[src/rtl/io_sw_debounce.sv]
`default_nettype none
// +----------------------------------------------------------------------------+
// | Module      : io_sw_debounce                                               |
// | Description : Slide-switch input conditioner. Each raw pin is passed       |
// |               through a multi-flop synchroniser and then debounced by its  |
// |               own counter. Produces a stable switch word, registered       |
// |               one-cycle rise/fall pulses, a combined "any change" pulse    |
// |               and sticky per-bit event flags with write-1-to-clear.        |
// | Revision    : 1.0 - initial release                                        |
// +----------------------------------------------------------------------------+
// | Ports                                                                      |
// |   i_clk        in   1      system clock                                    |
// |   i_reset      in   1      asynchronous, active-high reset                 |
// |   i_sw_raw     in   WIDTH  raw asynchronous switch pins                    |
// |   i_event_clr  in   WIDTH  write-1-to-clear mask for o_sw_event            |
// |   o_sw_stable  out  WIDTH  debounced switch level                          |
// |   o_sw_rise    out  WIDTH  1-cycle pulse when o_sw_stable[i] goes 0->1     |
// |   o_sw_fall    out  WIDTH  1-cycle pulse when o_sw_stable[i] goes 1->0     |
// |   o_sw_event   out  WIDTH  sticky flag, set on any debounced change        |
// |   o_sw_any     out  1      1-cycle pulse when any bit changed              |
// +----------------------------------------------------------------------------+
module io_sw_debounce #(
  parameter int unsigned WIDTH           = 32,
  parameter int unsigned SYNC_STAGES     = 2,       // >= 2
  parameter int unsigned DEBOUNCE_CYCLES = 500000   // >= 1
) (
  input  logic             i_clk,
  input  logic             i_reset,
  input  logic [WIDTH-1:0] i_sw_raw,
  input  logic [WIDTH-1:0] i_event_clr,
  output logic [WIDTH-1:0] o_sw_stable,
  output logic [WIDTH-1:0] o_sw_rise,
  output logic [WIDTH-1:0] o_sw_fall,
  output logic [WIDTH-1:0] o_sw_event,
  output logic             o_sw_any
);

  localparam int unsigned      CNT_W    = $clog2(DEBOUNCE_CYCLES + 1);
  // Terminal count: the commit happens on the edge where the counter already
  // holds DEBOUNCE_CYCLES-1, so a new level is taken after exactly
  // DEBOUNCE_CYCLES consecutive differing samples.
  localparam logic [CNT_W-1:0] CNT_LAST = CNT_W'(DEBOUNCE_CYCLES - 1);
  localparam logic [CNT_W-1:0] CNT_ONE  = CNT_W'(1);

  // --------------------------------------------------------------------------
  // Synchroniser: stage 0 samples the pins, the last stage is the clean level.
  // --------------------------------------------------------------------------
  logic [SYNC_STAGES-1:0][WIDTH-1:0] sync_q;
  logic [SYNC_STAGES-1:0][WIDTH-1:0] sync_d;

  assign sync_d = {sync_q[SYNC_STAGES-2:0], i_sw_raw};

  // --------------------------------------------------------------------------
  // Debounce state
  // --------------------------------------------------------------------------
  logic [CNT_W-1:0] cnt_q [WIDTH];
  logic [CNT_W-1:0] cnt_d [WIDTH];

  logic [WIDTH-1:0] stable_q, stable_d;
  logic [WIDTH-1:0] rise_q,   rise_d;
  logic [WIDTH-1:0] fall_q,   fall_d;
  logic [WIDTH-1:0] event_q,  event_d;
  logic             any_q,    any_d;

  logic [WIDTH-1:0] sw_s;     // synchronised pin level
  logic [WIDTH-1:0] differ;   // synchronised level disagrees with stable level
  logic [WIDTH-1:0] commit;   // bit takes its new level on this edge

  assign sw_s   = sync_q[SYNC_STAGES-1];
  assign differ = sw_s ^ stable_q;

  // Per-bit counter: cleared whenever the input agrees with the stable level,
  // so any bounce shorter than the debounce window leaves no trace. The
  // counter is cleared on commit and therefore never exceeds CNT_LAST.
  always_comb begin
    commit = '0;
    for (int i = 0; i < WIDTH; i++) begin
      cnt_d[i] = cnt_q[i];
      if (!differ[i]) begin
        cnt_d[i] = '0;
      end else if (cnt_q[i] == CNT_LAST) begin
        cnt_d[i]  = '0;
        commit[i] = 1'b1;
      end else begin
        cnt_d[i] = cnt_q[i] + CNT_ONE;
      end
    end
  end

  // A committing bit always differs from its stable value, so the new level
  // is simply the synchronised level; the direction follows from it.
  assign stable_d = stable_q ^ commit;
  assign rise_d   = commit & sw_s;
  assign fall_d   = commit & ~sw_s;
  assign any_d    = |commit;

  // Set has priority over clear: a change committing on the same edge as a
  // clear request leaves the flag set.
  assign event_d  = (event_q & ~i_event_clr) | commit;

  // --------------------------------------------------------------------------
  // Registers
  // --------------------------------------------------------------------------
  always_ff @(posedge i_clk or posedge i_reset) begin
    if (i_reset) begin
      sync_q   <= '0;
      stable_q <= '0;
      rise_q   <= '0;
      fall_q   <= '0;
      event_q  <= '0;
      any_q    <= 1'b0;
      for (int i = 0; i < WIDTH; i++) begin
        cnt_q[i] <= '0;
      end
    end else begin
      sync_q   <= sync_d;
      stable_q <= stable_d;
      rise_q   <= rise_d;
      fall_q   <= fall_d;
      event_q  <= event_d;
      any_q    <= any_d;
      for (int i = 0; i < WIDTH; i++) begin
        cnt_q[i] <= cnt_d[i];
      end
    end
  end

  // Every output comes straight from a flop.
  assign o_sw_stable = stable_q;
  assign o_sw_rise   = rise_q;
  assign o_sw_fall   = fall_q;
  assign o_sw_event  = event_q;
  assign o_sw_any    = any_q;

endmodule
`default_nettype wire

[config.mk]
export PLATFORM = asap7
export DESIGN_NAME = io_sw_debounce
export DESIGN_NICKNAME = d
export VERILOG_FILES = /design/src/rtl/io_sw_debounce.sv
export SDC_FILE = /design/constraint.sdc
export NUM_CORES = 2
export LEC_CHECK = 0
export ABC_CLOCK_PERIOD_IN_PS = 4000
export BUFFER_PORTS_ARGS = -buffer_cell BUFx2_ASAP7_75t_R
export CORE_ASPECT_RATIO = 1.25
export CORE_MARGIN = 1
export CORE_UTILIZATION = 50
export CORNER = BC
export CTS_CLUSTER_DIAMETER = 30
export DETAILED_ROUTE_END_ITERATION = 16
export PLACE_DENSITY_LB_ADDON = 0.12
export SLEW_MARGIN = 10
export SYNTH_ARGS = -nofsm -noshare
export SYNTH_HDL_FRONTEND = slang
export SYNTH_SLANG_ARGS = --single-unit
[constraint.sdc]
# times in ps, capacitances in fF
create_clock -name i_clk -period 4000 [get_ports i_clk]
set_input_delay 800 -clock i_clk [delete_from_list [all_inputs] [get_ports i_clk]]
set_output_delay 800 -clock i_clk [all_outputs]
set_load 2 [all_outputs]
---- After elaboration in Yosys (flattened, before gate mapping) ----
Cells that the tools add are included.
word-level totals
  register bits ........................... 801
  input bits .............................. 66
cells by class
  reductions and logical operators ........ 1
  equal/unequal tests ..................... 32
  muxes and demuxes ....................... 128
  bitwise operators ....................... 8
  $add $sub $neg .......................... 32
operators with widths
  operator                 count
  $mux W19                 64
  $add A19 B1 Y19 const B  32
  $eq A19 B19 Y1 const B   32
  $and A32 B32 Y32         3
  $mux W1                  64
  $not A32 Y32             2
  $xor A32 B32 Y32         2
  $or A32 B32 Y32          1
  $reduce_or A32 Y1        1

---- Depth between registers and ports, before layout ----
  word-level depth ........................ 4
  gate-level depth with buffers ........... 7
  gate-level depth less buffers ........... 6

---- Worst setup path before layout ----
Ideal clock, no wire load.
  kind .................................... register to output
  start ................................... reg stable_q[30] (netlist: o_sw_stable[30])
  end ..................................... out o_sw_stable[30]
  path slack .............................. 3136.9 ps
  stages on the path, launching flop included .. 2
  arrival time ............................ 63.1 ps
  buffers on the path ..................... 0
  cell sequence ........................... DFFASRHQNx1 > INVx1
RTL lines
  item                    RTL line  text
  start, declared         59        logic [WIDTH-1:0] stable_q, stable_d;
  start signal, assigned  117       stable_q <= stable_d;
  end, declared           31        output logic [WIDTH-1:0] o_sw_stable,
No word-level cell between the ends.

==> flow_results.org <==
** Clock network
- Clock root cell :: BUFx8_ASAP7_75t_R
- In this run the number of H-tree levels came out at 2.
- Clock tree from TritonCTS :: built
- Counting every sink on the clock net gives 801.
- Count of hold-fix buffers inserted at cts :: 0
- Cts bufs inserted :: 41
- Post-CTS setup buffers :: 0
- For the worst-skew pair, the clock arrives at the later sink with an insertion delay of 78 ps.
- The number of gates resized after CTS was 0.
- Buffer levels on the longest clock path :: 3
- Clock transition at the register clock pins on the worst setup and hold paths after CTS :: 18 ps

** Worst setup path
- Critical register-to-register path startpoint :: cnt_q[589]$_DFF_PP0_
- Across all register-to-register paths, the minimum setup slack is 3701 ps.
- At the worst endpoint, the arrival time is 1093 ps.
- Type of destination of the critical path :: asynchronous set/reset pin
- In this design, the largest share of critical-path delay is due to buffers and inverters.
- The critical path crosses 4 cells after its start point.
- Cell chain of the critical path :: BUFx2 > INVx3 > BUFx6f > BUFx6f
- For the worst flop-to-flop path, the logic depth is 6.
- Most used cell along the critical path :: BUFx6f_ASAP7_75t_R
- Max Fanout on Critical Path :: 98
- Type of the worst setup path :: primary input to asynchronous set/reset pin
- The largest individual stage delay along the critical path comes from the cell BUFx6f_ASAP7_75t_R.
- Count of buffering cells on the critical path with inverters included :: 4
- On the worst path, the slowest cell contributes a delay of 50 ps.
- Crit path launch type :: primary input
- R2r endpoint :: cnt_q[607]$_DFF_PP0_
- At the worst endpoint, the required time is 4091 ps.

** Global route
- Maximum number of pins on one net before global-route repair :: 119
- Overall overflow remaining after global route :: 0
- The first global-routing pass estimated 14.24 mm of wire.
- Gr usage total :: 8.571%
- Via count of the first global-routing pass :: 30,280

** Detailed routing
- After detailed routing, the number of vias per cell comes to 6.965.
- After the first detailed-routing iteration, the DRC count stood at 950.
- Detailed Route WL :: 8.633 mm
- # DRC :: 0
- The detailed router put a total of 3.400 mm of wire on M2.
- Vias after detailed routing :: 32,830
- Detailed routing placed a total of 577 µm of wire on M4.
- Wirelength per Cell :: 1.831 µm
- M3 routed WL :: 4.481 mm
- The count of nets left with antenna violations once routing finished came out at 0.
- The first detailed-routing pass ran for 4 iterations.

** Placement
- Prior to clock tree synthesis, the placed netlist has a worst setup slack of 2975 ps.
- Cell area after placement :: 589.1 µm²
- Routability-driven placement finished with a final weighted congestion of 0.5496.
- Buffers placed on the I/O ports in this run total 194.
- Post-detailed-placement half-perimeter wirelength :: 5.930 mm
- Once placement completed, the tool counted placed cells totaling 4,637.

** Yosys
- Synthesized instance count :: 3,341
- Sequential-to-total area share from yosys stat :: 57.07%
- For this run, the number of Yosys warnings is 1.
- Post-synthesis cell area :: 532.1 µm²
- Fraction of synthesized cell area taken by the top area cell type :: 57.07%
- In this run, synthesis produced a sequential element count of 801.
- Library cell occupying the most area in the post-synthesis netlist :: DFFASRHQNx1_ASAP7_75t_R
- Mapped Avg Cell Area :: 0.1593 µm²
- Netlist cell types :: 27
- Largest cells by area after synthesis :: DFFASRHQNx1_ASAP7_75t_R (57%), AND3x1_ASAP7_75t_R (9.0%), NAND2x1_ASAP7_75t_R (6.0%)

** Timing
- Post-layout min period :: 1001 ps
- Worst Clk Skew :: 8.892 ps
- Worst path setup slack after routing :: 2999 ps
- The worst pin sits at a relative slew slack of 6.892%.
- Sum Neg Setup Slack :: 0 ps
- Period Utilization, post-route :: 25.04%
- Count of endpoints failing setup in the final report :: 0
- Slew @ Worst Pin :: 297.9 ps
- The hold violation total from the final report is 0.
- Worst hold slack :: 26.13 ps
- RSZ-0062 raised after global routing :: no
- Final Max Tran Viols :: 0
- Derived from the worst setup path, the maximum achievable clock frequency is 998.6 MHz.

** Finish
- The area growth from synthesis to layout is 14.10%.
- Count of nets after finishing :: 4,411
- The finished cells cover 607.1 µm².
- The top cell types in the final layout, fill and taps aside, are DFFASRHQNx1_ASAP7_75t_R (801), TIEHIx1_ASAP7_75t_R (801), AND3x1_ASAP7_75t_R (549), NAND2x1_ASAP7_75t_R (362), INVx1_ASAP7_75t_R (354).
- Ant diodes :: 0
- Final Non-Filler Cells :: 4,714
- The layout has 5,575 filler cells.
- Fraction of final layout cells sized beyond drive strength 1 :: 18.62%

** Floorplan
- Height of the die :: 38.47 µm
- The total area inside the core boundary comes to 0.001053 mm².
- Effective utilization at floorplan :: 50.53%
- 195 I/O pins were placed.
- The floorplan has 134 rows.
- The die is 31.18 µm wide.
- The floorplan step defined a die boundary enclosing 0.001199 mm².

** Power
- Worst vdd rail ir drop :: 0.5735 mV
- Ratio of total power to cell area :: 711.8 mW/mm²
- For this design the static power due to leakage is 266.3 nW.

** Hold path
- Min-delay src :: sync_d[33]$_DFF_PP0_
- Worst hold endpoint :: sw_s[1]$_DFF_PP0_
- Counting instances, the worst hold path has a depth of 1.
- Hold Crit Class :: flop to flop

** Run
- Max Cap Violations :: 0

** Run status
- Run status :: finished clean
## worst max-delay path by stage
stage | from | end | slack [ps]
6_report | i_reset | cnt_q[374]$_DFF_PP0_ | 2999
5_1_grt | i_reset | cnt_q[474]$_DFF_PP0_ | 2999
4_1_cts | o_sw_stable[13]$_DFF_PP0_ | o_sw_stable[13] | 3031
3_5_place_dp | i_reset | cnt_q[490]$_DFF_PP0_ | 2975
3_3_place_gp | i_reset | cnt_q[490]$_DFF_PP0_ | 2979
2_1_floorplan | i_reset | cnt_q[0]$_DFF_PP0_ | 1652
## stage by stage
stage	power, W	utilization [%]
6_report	0.0004322	57.65
5_1_grt	0.0004460	57.65
4_1_cts	0.0004357	57.62
3_5_place_dp	0.0002171	55.94
3_3_place_gp	0.0002169	55.94
2_1_floorplan	0.0002150	-
## cell families (layout without fill, tap and decap cells)
logic type	count (synthesis)	in the layout	share of synthesized area (%)
XOR/XNOR	158	158	4.771
other	1	801	0.008220
AND/OR/NAND/NOR	1780	1780	30.35
buffers and inverters	396	633	3.483
flip-flops	801	801	57.07
AO/OA/AOI/OAI	205	205	4.324
## state kept, by name, indices dropped and copies added (netlist names)
name,flops
cnt_q,608
o_sw_event,32
sw_s,32
o_sw_fall,32
sync_d,32
o_sw_any,1
o_sw_rise,32
o_sw_stable,32
## per-layer routing
| layer | vias up | share of wire, % | track usage (%) |
|---|---|---|---|
| M7 | - | 0 | 0 |
| M6 | 0 | 0 | 0 |
| M5 | 0 | 2.0 | 1.387 |
| M4 | 166 | 6.7 | 1.604 |
| M3 | 1167 | 52 | 18.33 |
| M2 | 19020 | 39 | 20.68 |
| M1 | 12480 | - | - |
## final cells by class
cell class              count  area [µm²]  share of cell area, %
flip-flops and latches    801       303.6                  50.01
tie cells                 801       35.04                  5.771
inverters                 355       15.56                  2.562
clock inverters            12       1.560                 0.2570
repair buffers            202       15.48                  2.550
well taps                 336       9.798                  1.614
multi-input cells        2143       209.9                  34.57
clock buffers              64       16.17                  2.663
## Yosys cell counts, drive strengths merged
master / count
XOR2: 142
INV: 355
TIEHI: 1
BUF: 41
NOR2: 70
OA21: 33
AND2: 159
OR4: 57
AND3: 549
OR2: 178
AO22: 9
AND5: 42
OR3: 199
AND4: 80
AOI21: 2
NOR3: 1
OAI21: 129
XNOR2: 16
OA211: 10
NAND2: 362
DFFASRHQN: 801
AO21: 21
AO222: 1
OR5: 83
## where the power goes
| part | leakage [nW] | internal [W] | switching, W |
|---|---|---|---|
| clock network | 16.7 | 0.000114 | 0.000105 |
| logic | 168 | 0.00000893 | 0.0000201 |
| registers | 81.5 | 0.000178 | 0.00000541 |
Power figures use the tool's default switching activity.
